## config.mk

```make
export PLATFORM = ihp-sg13g2
export DESIGN_NAME = fetch_unit
export DESIGN_NICKNAME = d
export VERILOG_FILES = /design/src/rtl/fetch_pkg.sv /design/src/rtl/fetch_fifo.sv /design/src/rtl/fetch_unit.sv
export SDC_FILE = /design/constraint.sdc
export NUM_CORES = 1
export LEC_CHECK = 0
export ABC_AREA = 1
export BUFFER_PORTS_ARGS = -buffer_cell sg13g2_buf_1
export CORE_MARGIN = 20
export CORE_UTILIZATION = 30
export CTS_BUF_LIST = sg13g2_buf_16
export CTS_CLUSTER_DIAMETER = 30
export CTS_CLUSTER_SIZE = 8
export DETAILED_ROUTE_END_ITERATION = 6
export PLACE_DENSITY = 0.56
export REMOVE_ABC_BUFFERS = 1
export SLEW_MARGIN = 15
export SYNTH_ARGS = -nofsm -noshare
export SYNTH_HDL_FRONTEND = slang
export SYNTH_HIERARCHICAL = 1
export SYNTH_SLANG_ARGS = --single-unit
```

## constraint.sdc

```tcl
create_clock -name clk -period 6.1 [get_ports clk]
set_clock_uncertainty 0.2 [all_clocks]
set_input_delay 0.61 -clock clk [delete_from_list [all_inputs] [get_ports clk]]
set_output_delay 0.61 -clock clk [all_outputs]
set_load 0.05 [all_outputs]
```

## src/rtl/fetch_pkg.sv

```systemverilog
// ---------------------------------------------------------------------------
// fetch_pkg
// Shared types and constants for the instruction fetch stage.
//   INSTR_W / PC_W    : instruction and program-counter widths
//   NOP_INSTR         : canonical rv32i NOP (addi x0, x0, 0)
//   RESET_PC_DEFAULT  : default fetch PC after reset
//   fetch_entry_t     : one buffered fetch, {pc, instr}
// ---------------------------------------------------------------------------
package fetch_pkg;

    localparam int          INSTR_W          = 32;
    localparam int          PC_W             = 32;
    localparam logic [31:0] NOP_INSTR        = 32'h0000_0013;
    localparam logic [31:0] RESET_PC_DEFAULT = 32'h0000_0000;

    typedef struct packed {
        logic [PC_W-1:0]    pc;
        logic [INSTR_W-1:0] instr;
    } fetch_entry_t;

endpackage

```

## src/rtl/fetch_fifo.sv

```systemverilog
// ---------------------------------------------------------------------------
// fetch_fifo
// Synchronous FIFO of fetch_entry_t with a flush input and same-cycle
// push/pop. The read side is taken straight from storage at the head pointer
// so the consumer sees no combinational path from push/pop/flush.
// Ports:
//   clk      in  : rising-edge clock
//   reset    in  : asynchronous, active-low; clears pointers, count, storage
//   flush    in  : drop all entries and reset pointers; beats push/pop
//   push     in  : write wr_entry at the tail
//   pop      in  : remove the head
//   wr_entry in  : entry to write
//   rd_entry out : entry at the head (stale slot while empty)
//   full     out : count == DEPTH
//   empty    out : count == 0
// ---------------------------------------------------------------------------
import fetch_pkg::*;

module fetch_fifo #(
    parameter int DEPTH = 4
) (
    input  logic         clk,
    input  logic         reset,
    input  logic         flush,
    input  logic         push,
    input  logic         pop,
    input  fetch_entry_t wr_entry,
    output fetch_entry_t rd_entry,
    output logic         full,
    output logic         empty
);

    localparam int PTR_W = $clog2(DEPTH);
    localparam int CNT_W = PTR_W + 1;

    fetch_entry_t     mem [DEPTH];
    logic [PTR_W-1:0] head;
    logic [PTR_W-1:0] tail;
    logic [CNT_W-1:0] count;
    logic             do_push;
    logic             do_pop;

    // Guard against overflow/underflow even if the caller misbehaves; a push
    // into a full FIFO is only legal when the head leaves in the same cycle.
    assign do_pop  = pop && !empty;
    assign do_push = push && (!full || do_pop);

    assign full     = (count == CNT_W'(DEPTH));
    assign empty    = (count == '0);
    assign rd_entry = mem[head];

    // Pointers wrap naturally because DEPTH is a power of two.
    always_ff @(posedge clk or negedge reset) begin
        if (!reset) begin
            head  <= '0;
            tail  <= '0;
            count <= '0;
            for (int i = 0; i < DEPTH; i++) begin
                mem[i] <= '0;
            end
        end else if (flush) begin
            head  <= '0;
            tail  <= '0;
            count <= '0;
        end else begin
            if (do_push) begin
                mem[tail] <= wr_entry;
                tail      <= tail + 1'b1;
            end
            if (do_pop) begin
                head <= head + 1'b1;
            end
            case ({do_push, do_pop})
                2'b10:   count <= count + 1'b1;
                2'b01:   count <= count - 1'b1;
                default: count <= count;
            endcase
        end
    end

endmodule

```

## src/rtl/fetch_unit.sv

```systemverilog
// ---------------------------------------------------------------------------
// fetch_unit
// Instruction fetch stage between the program ROM and the rv32i core.
// Holds the fetch PC, drives the ROM word address and buffers fetched
// {pc, instr} pairs in fetch_fifo. A redirect flushes the buffer and
// restarts fetch at the new (word-aligned) PC.
// Ports:
//   clk            in  : rising-edge clock
//   reset          in  : asynchronous, active-low (0 = in reset)
//   rom_addr       out : ROM word address, fetch_pc[ADDR_W+1:2]
//   rom_data       in  : ROM read data for rom_addr, same cycle
//   redirect_valid in  : flush and restart request
//   redirect_pc    in  : restart PC, low two bits ignored
//   inst_valid     out : FIFO head holds a valid instruction
//   inst_ready     in  : decode accepts the head this cycle
//   inst           out : instruction at the FIFO head
//   inst_pc        out : byte PC of inst
//   fetch_pc       out : PC currently presented to the ROM
// ---------------------------------------------------------------------------
import fetch_pkg::*;

module fetch_unit #(
    parameter logic [PC_W-1:0] RESET_PC = RESET_PC_DEFAULT,
    parameter int              DEPTH    = 4,
    parameter int              ADDR_W   = 5
) (
    input  logic               clk,
    input  logic               reset,
    output logic [ADDR_W-1:0]  rom_addr,
    input  logic [INSTR_W-1:0] rom_data,
    input  logic               redirect_valid,
    input  logic [PC_W-1:0]    redirect_pc,
    output logic               inst_valid,
    input  logic               inst_ready,
    output logic [INSTR_W-1:0] inst,
    output logic [PC_W-1:0]    inst_pc,
    output logic [PC_W-1:0]    fetch_pc
);

    logic [PC_W-1:0] pc_q;
    logic [PC_W-1:0] redirect_aligned;
    logic            push;
    logic            pop;
    logic            full;
    logic            empty;
    fetch_entry_t    wr_entry;
    fetch_entry_t    rd_entry;

    assign redirect_aligned = redirect_pc & ~PC_W'(3);

    assign inst_valid = !empty;
    assign pop        = inst_valid && inst_ready;
    // A redirect kills the push; the FIFO flush already discards any pop.
    assign push       = (!full || pop) && !redirect_valid;

    assign wr_entry.pc    = pc_q;
    assign wr_entry.instr = rom_data;

    assign fetch_pc = pc_q;
    assign rom_addr = pc_q[ADDR_W+1:2];
    assign inst     = rd_entry.instr;
    assign inst_pc  = rd_entry.pc;

    // Fetch PC: redirect wins, otherwise advance one word per push.
    // The +4 wraps from 32'hFFFF_FFFC to 0 by plain modular arithmetic.
    always_ff @(posedge clk or negedge reset) begin
        if (!reset) begin
            pc_q <= RESET_PC;
        end else if (redirect_valid) begin
            pc_q <= redirect_aligned;
        end else if (push) begin
            pc_q <= pc_q + PC_W'(4);
        end
    end

    fetch_fifo #(
        .DEPTH (DEPTH)
    ) u_fifo (
        .clk      (clk),
        .reset    (reset),
        .flush    (redirect_valid),
        .push     (push),
        .pop      (pop),
        .wr_entry (wr_entry),
        .rd_entry (rd_entry),
        .full     (full),
        .empty    (empty)
    );

endmodule

```

### Yosys cells after proc, flatten, opt, wreduce, memory -nomap -nowiden

Index checks and enable logic that the tools add are counted.

* reductions and logical operators: 16
* add/sub/neg operators: 5
* equal/unequal tests: 3
* order comparisons: 3
* muxes and demuxes: 14
* bitwise operators: 3

Operators with widths (number)
* 256-bit bitwise mux: 1
* 64-bit 2-to-1 mux: 3
* 64-bit binary-select mux with 2-bit select: 1
* 64-bit demux with 2-bit select: 1
* 32-bit 2-to-1 mux: 2
* 32-bit by 3-bit adder with 32-bit output (second input constant): 1
* 2-bit 2-to-1 mux: 4
* 3-bit >= comparator (second input constant): 2
* 2-bit NOT with 3-bit output: 2
* 3-bit case mux with 2 select lines: 1
* 2-bit nonzero test: 3
* 1-bit logical AND: 5
* 2-bit by 1-bit adder with 2-bit output (second input constant): 2
* 3-bit by 1-bit adder with 3-bit output (second input constant): 1
* 3-bit equality test (second input constant): 1
* 1-bit logical NOT: 3
* 3-bit logical NOT: 1
* 3-bit by 1-bit less-than comparator with 1-bit output (second input constant): 1
* 3-bit 2-to-1 mux: 1
* 3-bit nonzero test: 1
* 3-bit by 1-bit subtractor with 3-bit output (second input constant): 1
* 2-bit by 1-bit equality test with 1-bit output (second input constant): 1
* 2-bit equality test (second input constant): 1
* 1-bit logical OR: 2
* 2 further kinds: 2

* word-level logic and storage cells: 56
* input port bits: 68
* output and inout bits: 102
* bits in registers: 295

### Longest topological paths before layout

Gate-level depths: netlist (run 1).

* depth after elaboration: 9
* gate-level depth with buffers: 15
* depth with buffers taken out: 15

### By module

Netlist (run 1), hierarchy kept.

By module, submodules not included
* fetch_fifo: sequential area each 12884.1 um^2, cells an instance 1237, area an instance 23243.7 um^2, instances 1
* fetch_unit: sequential area each 1469.7 um^2, cells an instance 244, area an instance 3251.3 um^2, instances 1

### Least setup slack after synthesis (run 1)

No wires, ideal clock.

* path kind: register to register
* start: reg pc_q[2] (netlist: fetch_pc[2])
* end: reg pc_q[31] (netlist: fetch_pc[31])
* setup time: 120 ps
* arrival: 2503 ps
* setup slack: 3277 ps
* buffers on the path: 0
* period minus slack after synthesis: 2823 ps
* data required time: 5780 ps
* cell stages (with the launch flop): 16
* cell sequence: dfrbpq_1 nand3_1 nor3_2 nand4_1 nor3_2 nand4_1 nor3_2 nand4_1 nor3_2 nand4_1 nor3_2 nand3_1 nand2_1 nand3_1 nand2_1 nand2_1

* word-level cells in the longest chain between the ends: 3

RTL lines
* start: declaration: RTL line fetch_unit.sv:40 `logic [PC_W-1:0] pc_q;`
* start signal: assignment: RTL line fetch_unit.sv:70 `pc_q <= redirect_aligned;`
* start signal: assignment: RTL line fetch_unit.sv:72 `pc_q <= pc_q + PC_W'(4);`
* 32-bit by 3-bit adder with 32-bit output: RTL line fetch_unit.sv:72
* 32-bit 2-to-1 mux: RTL line fetch_unit.sv:71 `end else if (push) begin`
* 32-bit 2-to-1 mux: RTL line fetch_unit.sv:69 `end else if (redirect_valid) begin`

No other way between the ends. The select of a mux whose other input is x is not followed.
A chain may end at the register's enable or synchronous reset.

### Worst setup path after layout (run 1)

* start: reg u_fifo.head[0]
* end: out inst[17]

* word-level cells in the longest chain between the ends: 4

RTL lines
* start: declaration: RTL line fetch_fifo.sv:37 `logic [PTR_W-1:0] head;`
* start signal: assignment: RTL line fetch_fifo.sv:71 `head <= head + 1'b1;`
* 2-bit NOT with 3-bit output (not written as such): RTL line fetch_fifo.sv:50 `assign rd_entry = mem[head];`
* 64-bit binary-select mux with 2-bit select: RTL line fetch_fifo.sv:50
* 64-bit 2-to-1 mux (not written as such) (2 in a row): RTL line fetch_fifo.sv:50
* end: declaration: RTL line fetch_unit.sv:35 `output logic [INSTR_W-1:0] inst,`

No other way between the ends. The select of a mux whose other input is x is not followed.

==> results by group, run 1 <==
Critical path
  – Slowest cell on crit path: buf_1
  – Worst r2r path cells: 11
  – Arrival @ worst endpoint: 2.85 ns
  – CP Launch Type: register
  – Worst path depth: 13
  – CP Max Fanout: 8
  – Worst path cell trace: buf_1 > buf_1 > buf_1 > buf_1 > buf_1 > buf_1 > buf_1 > buf_1 > buf_1 > buf_1 > a21oi_1 > a22oi_1 > buf_1
  – Cell mode on critical path: buf_1
  – Worst Setup End Kind: primary output
  – Max incr delay on CP: between 0.2 and 0.25 ns
  – Data required, critical path: between 5 and 6 ns
  – WS Path Type: register to primary output
  – Worst Path Buf+Inv: 11
  – CP top delay family: buffers and inverters

CTS
  – Root buffer cell: buf_16
  – Hold bufs inserted after CTS: 0
  – Clock tree sinks: between 200 and 300
  – Post-CTS Setup Bufs: 0
  – Clock Pin Slew Worst Setup and Hold Paths: around 0.02 ns
  – CTS Buf Count: between 100 and 150
  – CTS H-tree depth: 4
  – PostCTS Resize Cnt: 0
  – Skew-Pair Late Insertion Delay: approximately 0.33 ns
  – Deepest clock path buffer count: 3
  – CTS tree: built

Floorplanning
  – Well Taps: 0
  – Initial Util: around 31%
  – Row count: between 70 and 80
  – Die W: roughly 340 um
  – Total I/O pin count: 170
  – Die height: around 340 um
  – Core area: 0.0863 mm2
  – Die footprint: between 0.1 and 0.15 mm2

Global routing
  – Vias in the first global route: about 12000
  – Total grt overflow: 0
  – Largest net degree at the start of global routing: 17
  – Initial antenna violation count: 0
  – Gr usage total: between 6 and 7%
  – Global-route wire length before repair: ~86000 um

Timing
  – Tmin final: ~3.7 ns
  – Final setup TNS: 0 ns
  – Worst-margin pin slew: about 0.82 ns
  – RSZ-0062 raised after global routing: no
  – Peak Freq: ~0.27 GHz
  – Max-fanout violation count: 1
  – Final period util: between 50% and 60%
  – Worst slew margin: 67.2%
  – Setup ws final: 2.44 ns
  – Final Hold Viols: 0
  – Final setup violation count: 0
  – Slew Viols, Final: 0
  – Final Hold Slack: between 0.09 and 0.1 ns

Route
  – Metal2 Wirelength: 28400 um
  – Antenna-violating nets left: 0
  – Top sig layer: Metal4
  – Vias: 11400
  – Metal3 WL post-DR: ~27000 um
  – Via density: slightly below 6
  – DR pass1 iterations: 4
  – DR WL/cell: approximately 29 um
  – Initial DRC Count: around 430
  – Metal4 wire len: between 600 and 700 um
  – Final wirelength: roughly 56000 um
  – Drt drc: 0

Synthesis
  – Synth area leader: dfrbpq_1
  – Sequential cell area fraction in the yosys report: between 50% and 60%
  – Yosys cell types: 26
  – Synthesized instance count: 1481
  – Synth top area cells: dfrbpq_1 54%, mux2_1 8.8%, nand2_1 5.9%
  – Synthesized area: around 0.026 mm2
  – Top_reg_cell synth: dfrbpq_1
  – Share of the synthesized area in the top cell type: between 50% and 60%
  – Ys Warns: 4
  – Syn Area/Cell: about 18 um2
  – Register bit total from synthesis: 293

Placement
  – DP HPWL: around 41000 um
  – GP Congestion: around 0.52
  – IO Port Bufs: around 170
  – Placed cell area: around 0.027 mm2
  – Dpl ws: around 2.2 ns

Final layout
  – Commonest non-fill, non-tap cell in the layout: buf_1
  – Share of layout cells above drive strength 1: between 10 and 15%
  – Design area: about 0.033 mm2
  – Area delta synth->final: 25.0%
  – Final nets: 1927
  – Ant diodes: 0
  – Most frequent cells in the layout: 355 x buf_1, 293 x dfrbpq_1, 217 x nand2_1, 193 x inv_1, 144 x a21oi_1

Power and ir drop
  – PD cells: roughly 280 mW/mm2
  – LEAKAGE: 3.58 uW
  – IR Drop Worst-Case VDD: 0.00391 V

Hold path
  – Worst hold path depth: 2
  – Min-delay worst type: register to register

Run
  – Max Cap Viol: 0

Status
  – Failing checks: max-fanout violations
  – Status: finished, violations left
## Yosys cell counts (2+ instances only)
library cell and count:
dfrbpq_1 293, nand2_1 217, inv_1 169, a21oi_1 144
o21ai_1 140, mux2_1 128, nand2_2 112, a22oi_1 68
buf_1 55, nand3_1 46, buf_8 26, nor2_1 17
buf_16 14, nand2b_1 10, nand4_1 7, nor3_1 7
nor3_2 6, buf_4 5, nand3b_1 3, nor2_2 3
nor2b_1 3, xnor2_1 3, xor2_1 2
## where the power goes
part / internal (uW) / switching [uW] / total, uW
clock network: 2780 / 974 / 3760
logic: 574 / 1150 / 1730
registers: 3630 / 273 / 3900
## layout make-up
| type | count | area (um2) |
|---|---|---|
| Fill cell | 5322 | 53200 |
| Sequential cell | 293 | 14400 |
| Multi-Input combinational cell | 917 | 9490 |
| Clock buffer | 115 | 5220 |
| Timing Repair Buffer | 357 | 2590 |
| Inverter | 169 | 920 |
| Clock inverter | 62 | 468 |
| Tie cell | 10 | 72.6 |
## sequential cells by signal, summed over array words and instances, names as in the netlist
| register | count |
|---|---|
| u_fifo/mem | 256 |
| u_fifo/tail | 2 |
| fetch_pc | 30 |
| u_fifo/head | 2 |
| u_fifo/count | 3 |
## per-stage QoR
| step | util (%) | total power, uW | std cells |
|---|---|---|---|
| 2_1_floorplan | - | 5130 | 1389 |
| 3_3_place_gp | 31.8 | 5620 | 1746 |
| 3_5_place_dp | 31.8 | 5650 | 1746 |
| 4_1_cts | 38.4 | 9440 | 1923 |
| 5_1_grt | 38.4 | 9750 | 1923 |
| 6_report | 38.4 | 9390 | 1923 |
## final timing paths
| path | from | end | slack (ns) |
|---|---|---|---|
| max | u_fifo/head[0]$_DFFE_PN0P_ | inst[17] | 2.44 |
| max reg2reg | u_fifo/count[1]$_DFFE_PN0P_ | u_fifo/mem[30]$_DFFE_PN0P_ | 2.64 |
| min | u_fifo/mem[118]$_DFFE_PN0P_ | u_fifo/mem[118]$_DFFE_PN0P_ | 0.1 |
| max in group asynchronous | reset | u_fifo/mem[140]$_DFFE_PN0P_ | 3.78 |
| min in group asynchronous | reset | u_fifo/mem[244]$_DFFE_PN0P_ | 0.50 |
| min reg2reg | u_fifo/mem[118]$_DFFE_PN0P_ | u_fifo/mem[118]$_DFFE_PN0P_ | 0.1 |
## worst register-to-register path: stages (launching register included)
cell,delay [ns]
dfrbpq_1,0.24
nor2_2,0.07
nand2_1,0.08
inv_1,0.05
nor2b_1,0.17
nor2b_1,0.21
nor2_1,0.41
nand3_1,0.26
nor3_1,0.69
buf_1,0.41
buf_1,0.32
mux2_1,0.23
## logic make-up (layout without fill, tap and decap cells)
| family | Yosys count | in the layout | share of synthesized area (%) |
|---|---|---|---|
| XOR/XNOR | 5 | 5 | 0.274 |
| flip-flops | 293 | 293 | 54.2 |
| AND/OR/NAND/NOR | 432 | 432 | 14.3 |
| AO/OA/AOI/OAI | 352 | 352 | 12.5 |
| multiplexers | 128 | 128 | 8.77 |
| buffers and inverters | 270 | 703 | 10.0 |
| other | 1 | 10 | 0.0274 |
## metal layers
metal	vias up	global-route usage [%]
Metal1	5986	-
Metal2	5243	14.8
Metal3	135	11.4
Metal4	0	0
Metal5	-	0
(Power assumes the default switching activity.)
==> inputs of run 2 (changes only) <==
Settings changed: ABC_AREA 1 to 0, PLACE_DENSITY 0.56 to 0.58.
Clock period 6.1 ns to 3 ns, I/O delays scaled along.
==> run 2 against run 1 <==
  * Critical endpoint is now inst_pc[10]
  * Power up 76%
  * Sequential share of layout area is 0.86 points higher
  * Critical path depth is 8 lower
  * Setup slack got worse by 1.8 ns
  * The flow still finishes with violations (max-fanout violations)
  * Synthesized cell count decreased by 40%
  * Highest routed layer unchanged
  * Critical path type unchanged
==> results by group, run 2 <==
CTS
  – Clock Pin Slew Worst Setup and Hold Paths: 0.02 ns (about the same)
  – CTS Buf Count: 101 (-9.0%)
  – Post-CTS Setup Bufs: 0 (unchanged)
  – CTS tree: built
  – Root buffer cell: buf_16
  – Hold bufs inserted after CTS: 58 (+58)
  – Clock tree sinks: 293 (unchanged)
  – PostCTS Resize Cnt: 0 (unchanged)
  – Skew-Pair Late Insertion Delay: 0.32 ns (about the same)
  – CTS H-tree depth: 4 (unchanged)
  – Deepest clock path buffer count: 3 (unchanged)

Placement
  – Dpl ws: 0.723 ns (-1.52 ns)
  – DP HPWL: 36600 um (-11%)
  – Placed cells: 1143 (-35%)
  – IO Port Bufs: 165 (unchanged)
  – GP Congestion: 0.523 (+0.13%)

Synthesis
  – Synthesized instance count: 893 (-40%)
  – Register bit total from synthesis: 293 (unchanged)
  – Yosys cell types: 35 (+35%)
  – Synth top area cells: dfrbpq_1 58%, mux2_1 19%, mux4_1 9.9%
  – Top-count cell post-synth: dfrbpq_1
  – Syn Area/Cell: 27.7 um2 (+55%)
  – Synth area leader: dfrbpq_1
  – Ys Warns: 4 (unchanged)
  – Sequential cell area fraction in the yosys report: 58.1% (+4.0 points)
  – Share of the synthesized area in the top cell type: 58.1% (+4.0 points)
  – Synth top cells by count: 293 x dfrbpq_1, 258 x mux2_1, 64 x mux4_1
  – Synthesized area: 0.0247 mm2 (-6.8%)
  – Top_reg_cell synth: dfrbpq_1

Power and ir drop
  – IR Drop Worst-Case VDD: 0.00730 V (+86%)
  – PD cells: 508 mW/mm2 (+79%)
  – Power, Total: 16500 uW (+76%)
  – LEAKAGE: 3.35 uW (-6.3%)

Timing
  – Final setup violation count: 0 (unchanged)
  – Max-fanout violation count: 1 (unchanged)
  – RSZ-0062 raised after global routing: no
  – Final period util: 78.2%
  – Worst-margin pin slew: 0.428 ns (-0.395 ns)
  – Final Hold Viols: 0 (unchanged)
  – Slew Viols, Final: 0 (unchanged)
  – Final setup TNS: 0 ns (unchanged)
  – Setup ws final: 0.655 ns (-1.79 ns)
  – Worst slew margin: 82.9% (+16 points)
  – Peak Freq: 0.426 GHz
  – Tmin final: about 2.3 ns

Route
  – Drt drc: 0 (unchanged)
  – Antenna-violating nets left: 0 (unchanged)
  – Initial DRC Count: 310 (-27%)
  – DR pass1 iterations: 4 (unchanged)
  – DR WL/cell: 37.2 um (+28%)
  – Final wirelength: 51100 um (-8.7%)
  – Vias: 8642 (-24%)
  – Via density: 6.29 (+6.5%)

Final layout
  – Most frequent cells in the layout: 293 x dfrbpq_1, 288 x buf_1, 258 x mux2_1, 113 x buf_16, 64 x mux4_1
  – Commonest non-fill, non-tap cell in the layout: dfrbpq_1
  – Core Util, Final: 40.0% (+1.6 points)
  – Area delta synth->final: 31.5%
  – Ant diodes: 0 (unchanged)
  – Max FFs per register: 256 (unchanged)
  – Biggest register: u_fifo/mem
  – Share of layout cells above drive strength 1: 13.0% (-1.4 points)
  – Final nets: 1372 (-29%)
  – Finished Layout Cells: 1373 (-29%)

Critical path
  – Worst Setup End Kind: primary output
  – Reg2reg start: u_fifo/count[0]$_DFFE_PN0P_
  – Slowest cell on crit path: dfrbpq_1
  – CP Max Fanout: 8 (unchanged)
  – WS Path Type: register to primary output
  – Cell mode on critical path: buf_1
  – Max incr delay on CP: 0.44 ns (+0.20 ns)
  – Worst path cell trace: buf_8 > buf_4 > buf_1 > mux4_1 > buf_1
  – Data required, critical path: 2.50 ns (-2.79 ns)
  – Arrival @ worst endpoint: 1.85 ns (-1.00 ns)
  – CP Launch Type: register
  – Crit path from: u_fifo/head[0]$_DFFE_PN0P_

Global routing
  – Largest net degree at the start of global routing: 17 (unchanged)
  – Initial antenna violation count: 0 (unchanged)
  – Global-route wire length before repair: 76100 um (-11%)
  – Total grt overflow: 0 (unchanged)
  – Vias in the first global route: 9771 (-20%)
  – Gr usage total: 6.26% (-0.21 points)

Run
  – Max Cap Viol: 0 (unchanged)

Floorplanning
  – Row count: 75 (-2.6%)
  – Die footprint: 0.107 mm2 (-6.0%)
  – Die height: 327 um (-3.1%)
  – Well Taps: 0 (unchanged)
  – Core area: 0.0812 mm2 (-5.9%)
  – Initial Util: 30.4% (-0.29 points)
  – Die W: 327 um (-3.1%)
  – Total I/O pin count: 170 (unchanged)

Hold path
  – Hold Path Origin: rom_data[4]
  – Min-delay worst type: primary input to register

Status
  – Failing checks: max-fanout violations
  – Status: finished, violations left
[run 2: layout make-up]
class | count | area (um2)
clock buffers | 113 | 5130
clock inverters | 59 | 434
fillers | 4692 | 48800
multi-input cells | 520 | 9150
tie cells | 10 | 72.6
repair buffers | 368 | 3280
flip-flops and latches | 293 | 14400
inverters | 10 | 54.4
[run 2: per-layer routing]
metal   routed length [um]  global-route usage, %  up-vias
Metal5                   0                      0        -
Metal4                 424                      0        0
Metal3               23900                   10.5       76
Metal2               26800                   15.0     4068
Metal1                   -                      -     4498
[run 2: critical path: cells and delay by family (launching register included)]
family                 cells  cell delay, ns
multiplexers               1            0.30
buffers and inverters      4            0.79
flip-flops                 1            0.44
[run 2: cell families after synthesis]
| kind of cell | Yosys count | synth area share, % |
|---|---|---|
| multiplexers | 322 | 28.8 |
| flip-flops | 293 | 58.1 |
| AND/OR/NAND/NOR | 124 | 4.72 |
| buffers and inverters | 79 | 4.78 |
| AO/OA/AOI/OAI | 43 | 1.70 |
| XOR/XNOR | 31 | 1.82 |
| other | 1 | 0.0294 |
[run 2: final timing paths]
| check | to | slack, ns | cells after the start |
|---|---|---|---|
| setup / recovery | inst_pc[10] | 0.65 | 5 |
| hold / removal | u_fifo/mem[68]$_DFFE_PN0P_ | 0.03 | 2 |
| setup reg to reg | u_fifo/mem[145]$_DFFE_PN0P_ | 0.73 | 9 |
| hold reg to reg | u_fifo/mem[169]$_DFFE_PN0P_ | 0.11 | 1 |
| max in group asynchronous | u_fifo/mem[178]$_DFFE_PN0P_ | 1.62 | 5 |
| min in group asynchronous | u_fifo/mem[198]$_DFFE_PN0P_ | 0.14 | 1 |
[run 2: report_power, final]
part | switching, uW | internal, uW
combinational | 1020 | 920
clock | 1930 | 5540
sequential | 379 | 6680
[run 2: stage by stage]
step | instance area (um2) | hold slack, ns
2_1_floorplan | 23600 | 0.0990
3_3_place_gp | 26000 | 0.108
3_5_place_dp | 26000 | 0.110
4_1_cts | 32500 | 0.00658
5_1_grt | 32500 | 0.0268
6_report | 32500 | 0.0340
==> inputs of run 3 (changes only) <==
Settings changed: PLACE_DENSITY 0.58 to 0.56.
Clock period 3 ns to 2.5 ns, I/O delays scaled along.
==> run 3 against run 2 <==
  * The run still ends with max-fanout violations unresolved
  * First-iteration DRC count is 21% lower
  * Clock-buffer cell count unchanged
  * Critical path depth is 5 higher
  * Clock power is 20% higher
  * Die area is the same
==> results by group, run 3 (synthesis gave the netlist of run 2 again) <==
Power and ir drop
  – PD cells: 605 mW/mm2 (+19%)
  – LEAKAGE: 3.35 uW (-0.27%)
  – IR Drop Worst-Case VDD: 0.0101 V (+38%)

Route
  – DR WL/cell: 37.1 um (-0.34%)
  – Final wirelength: 51400 um (+0.67%)
  – DR pass1 iterations: 4 (unchanged)
  – Metal4 wire len: 609 um (+44%)
  – Vias: 8721 (+0.91%)
  – Drt drc: 0 (unchanged)
  – Antenna-violating nets left: 0 (unchanged)
  – Initial DRC Count: 244 (-21%)
  – Via density: 6.29 (-0.10%)
  – Metal3 WL post-DR: 24500 um (+2.8%)
  – Top sig layer: Metal5
  – Metal2 Wirelength: 26300 um (-1.9%)

Floorplanning
  – Die W: 327 um (unchanged)
  – Die height: 327 um (unchanged)
  – Total I/O pin count: 170 (unchanged)
  – Die footprint: 0.107 mm2 (unchanged)
  – Core area: 0.0812 mm2 (unchanged)
  – Initial Util: 30.4% (unchanged)
  – Well Taps: 0 (unchanged)
  – Row count: 75 (unchanged)

Final layout
  – Design area: 0.0328 mm2 (+0.89%)
  – Biggest register: u_fifo/mem
  – Finished Layout Cells: 1387 (+1.0%)
  – Final nets: 1387 (+1.1%)
  – Area delta synth->final: 32.7%
  – Commonest non-fill, non-tap cell in the layout: dfrbpq_1
  – Share of layout cells above drive strength 1: 13.8% (+0.88 points)
  – Max FFs per register: 256 (unchanged)
  – Most frequent cells in the layout: 293 x dfrbpq_1, 276 x buf_1, 258 x mux2_1, 113 x buf_16, 64 x mux4_1
  – Ant diodes: 0 (unchanged)

Timing
  – RSZ-0062 raised after global routing: no
  – Worst-margin pin slew: 0.442 ns (+0.0138 ns)
  – Peak Freq: roughly 0.46 GHz
  – Final setup TNS: 0 ns (unchanged)
  – Max-fanout violation count: 1 (unchanged)
  – Setup ws final: 0.306 ns (-0.349 ns)
  – Final setup violation count: 0 (unchanged)
  – Worst slew margin: 82.4% (-0.55 points)
  – Final Hold Slack: 0.0109 ns (-0.0231 ns)
  – Slew Viols, Final: 0 (unchanged)
  – Tmin final: approximately 2.2 ns
  – Final period util: between 80% and 90%
  – Final Hold Viols: 0 (unchanged)

CTS
  – CTS tree: built
  – Clock tree sinks: 293 (unchanged)
  – Clock Pin Slew Worst Setup and Hold Paths: 0.02 ns (about the same)
  – Deepest clock path buffer count: 3 (unchanged)
  – PostCTS Resize Cnt: 0 (unchanged)
  – CTS H-tree depth: 4 (unchanged)
  – Post-CTS Setup Bufs: 0 (unchanged)
  – CTS Buf Count: 106 (+5.0%)
  – Skew-Pair Late Insertion Delay: 0.32 ns (about the same)
  – Root buffer cell: buf_16
  – Hold bufs inserted after CTS: 61 (+5.2%)

Critical path
  – Arrival @ worst endpoint: 2.19 ns (+0.34 ns)
  – Worst r2r path cells: 10 (+1)
  – Worst Setup End Kind: register
  – CP Launch Type: register
  – Worst path cell trace: buf_1 > nor2_2 > and2_1 > a21oi_1 > inv_1 > a21o_2 > or4_1 > buf_8 > buf_2 > mux2_1
  – Flop-to-flop setup slack: 0.31 ns (-0.42 ns)
  – WS Path Type: register to register
  – Reg2reg start: u_fifo/count[1]$_DFFE_PN0P_
  – Crit path from: u_fifo/count[1]$_DFFE_PN0P_
  – CP Max Fanout: 8 (unchanged)
  – Data required, critical path: 2.50 ns (about the same)
  – Slowest cell on crit path: or4_1
  – Worst r2r dst: u_fifo/mem[135]$_DFFE_PN0P_
  – Max incr delay on CP: 0.39 ns (-0.05 ns)

Global routing
  – Gr usage total: 6.31% (+0.054 points)
  – Vias in the first global route: 9864 (+0.95%)
  – Initial antenna violation count: 0 (unchanged)
  – Global-route wire length before repair: 77000 um (+1.2%)
  – Largest net degree at the start of global routing: 17 (unchanged)
  – Total grt overflow: 0 (unchanged)

Hold path
  – Worst Hold Endpoint: fetch_pc[30]$_DFFE_PN0P_
  – Hold Path Origin: redirect_pc[30]
  – Worst hold path depth: 3 (+1)
  – Min-delay worst type: primary input to register

Status
  – Failing checks: max-fanout violations
  – Status: finished, violations left

Placement
  – IO Port Bufs: 165 (unchanged)
  – Placed cells: 1150 (+0.61%)
  – DP HPWL: 37200 um (+1.6%)
  – GP Congestion: 0.527 (+0.69%)
  – Placed cell area: 0.0262 mm2 (+0.95%)
  – Dpl ws: 0.293 ns (-0.431 ns)

Run
  – Max Cap Viol: 0 (unchanged)
==> run 3: changes by cell type in the layout (fill, tap and decap cells not counted) <==
cell           delta
buf_2             +6
buf_1            -12
inv_1             +9
dlygate4sd3_1     +3
buf_4             +3
inv_4             -5
buf_8            +10
==> run 3: worst max path at each step <==
| stage | end | slack [ns] | cells past startpoint |
|---|---|---|---|
| floorplan | u_fifo/mem[0]$_DFFE_PN0P_ | -1.65 | 5 |
| global placement | u_fifo/mem[140]$_DFFE_PN0P_ | 0.34 | 8 |
| detailed placement | u_fifo/mem[140]$_DFFE_PN0P_ | 0.29 | 8 |
| CTS | u_fifo/mem[148]$_DFFE_PN0P_ | 0.28 | 10 |
| global route | u_fifo/mem[193]$_DFFE_PN0P_ | 0.12 | 10 |
| finish | u_fifo/mem[135]$_DFFE_PN0P_ | 0.31 | 10 |
==> run 3: area by class of cell <==
type / instances / area [um2]
Clock buffer: 113 / 5130
Timing Repair Buffer: 378 / 3570
Multi-Input combinational cell: 520 / 9150
Sequential cell: 293 / 14400
Inverter: 10 / 54.4
Tie cell: 10 / 72.6
Clock inverter: 63 / 428
Fill cell: 4667 / 48500
==> run 3: per-stage QoR <==
step / utilization, % / total power, uW
final: 40.3 / 19800
after detailed placement: 32.3 / 10900
after global routing: 40.3 / 20400
after global placement: 32.3 / 10900
after CTS: 40.3 / 19900
after floorplan: - / 10200
==> run 3: critical path, delay by kind of cell (launching register included) <==
| family | cells | cell delay (ns) |
|---|---|---|
| simple gates | 3 | 0.59 |
| mux | 1 | 0.16 |
| compound gates | 2 | 0.32 |
| flops | 1 | 0.23 |
| buf+inv | 4 | 0.56 |
==> run 3: routing by layer <==
layer	track usage (%)	vias to the layer above
Metal5	0	-
Metal4	0	2
Metal3	10.8	63
Metal2	14.9	4147
Metal1	-	4509
==> run 3: report_power, final <==
group,total (uW),internal [uW],switching (uW)
Combinational,2400,1170,1230
Clock,8950,6640,2300
Sequential,8480,8020,458
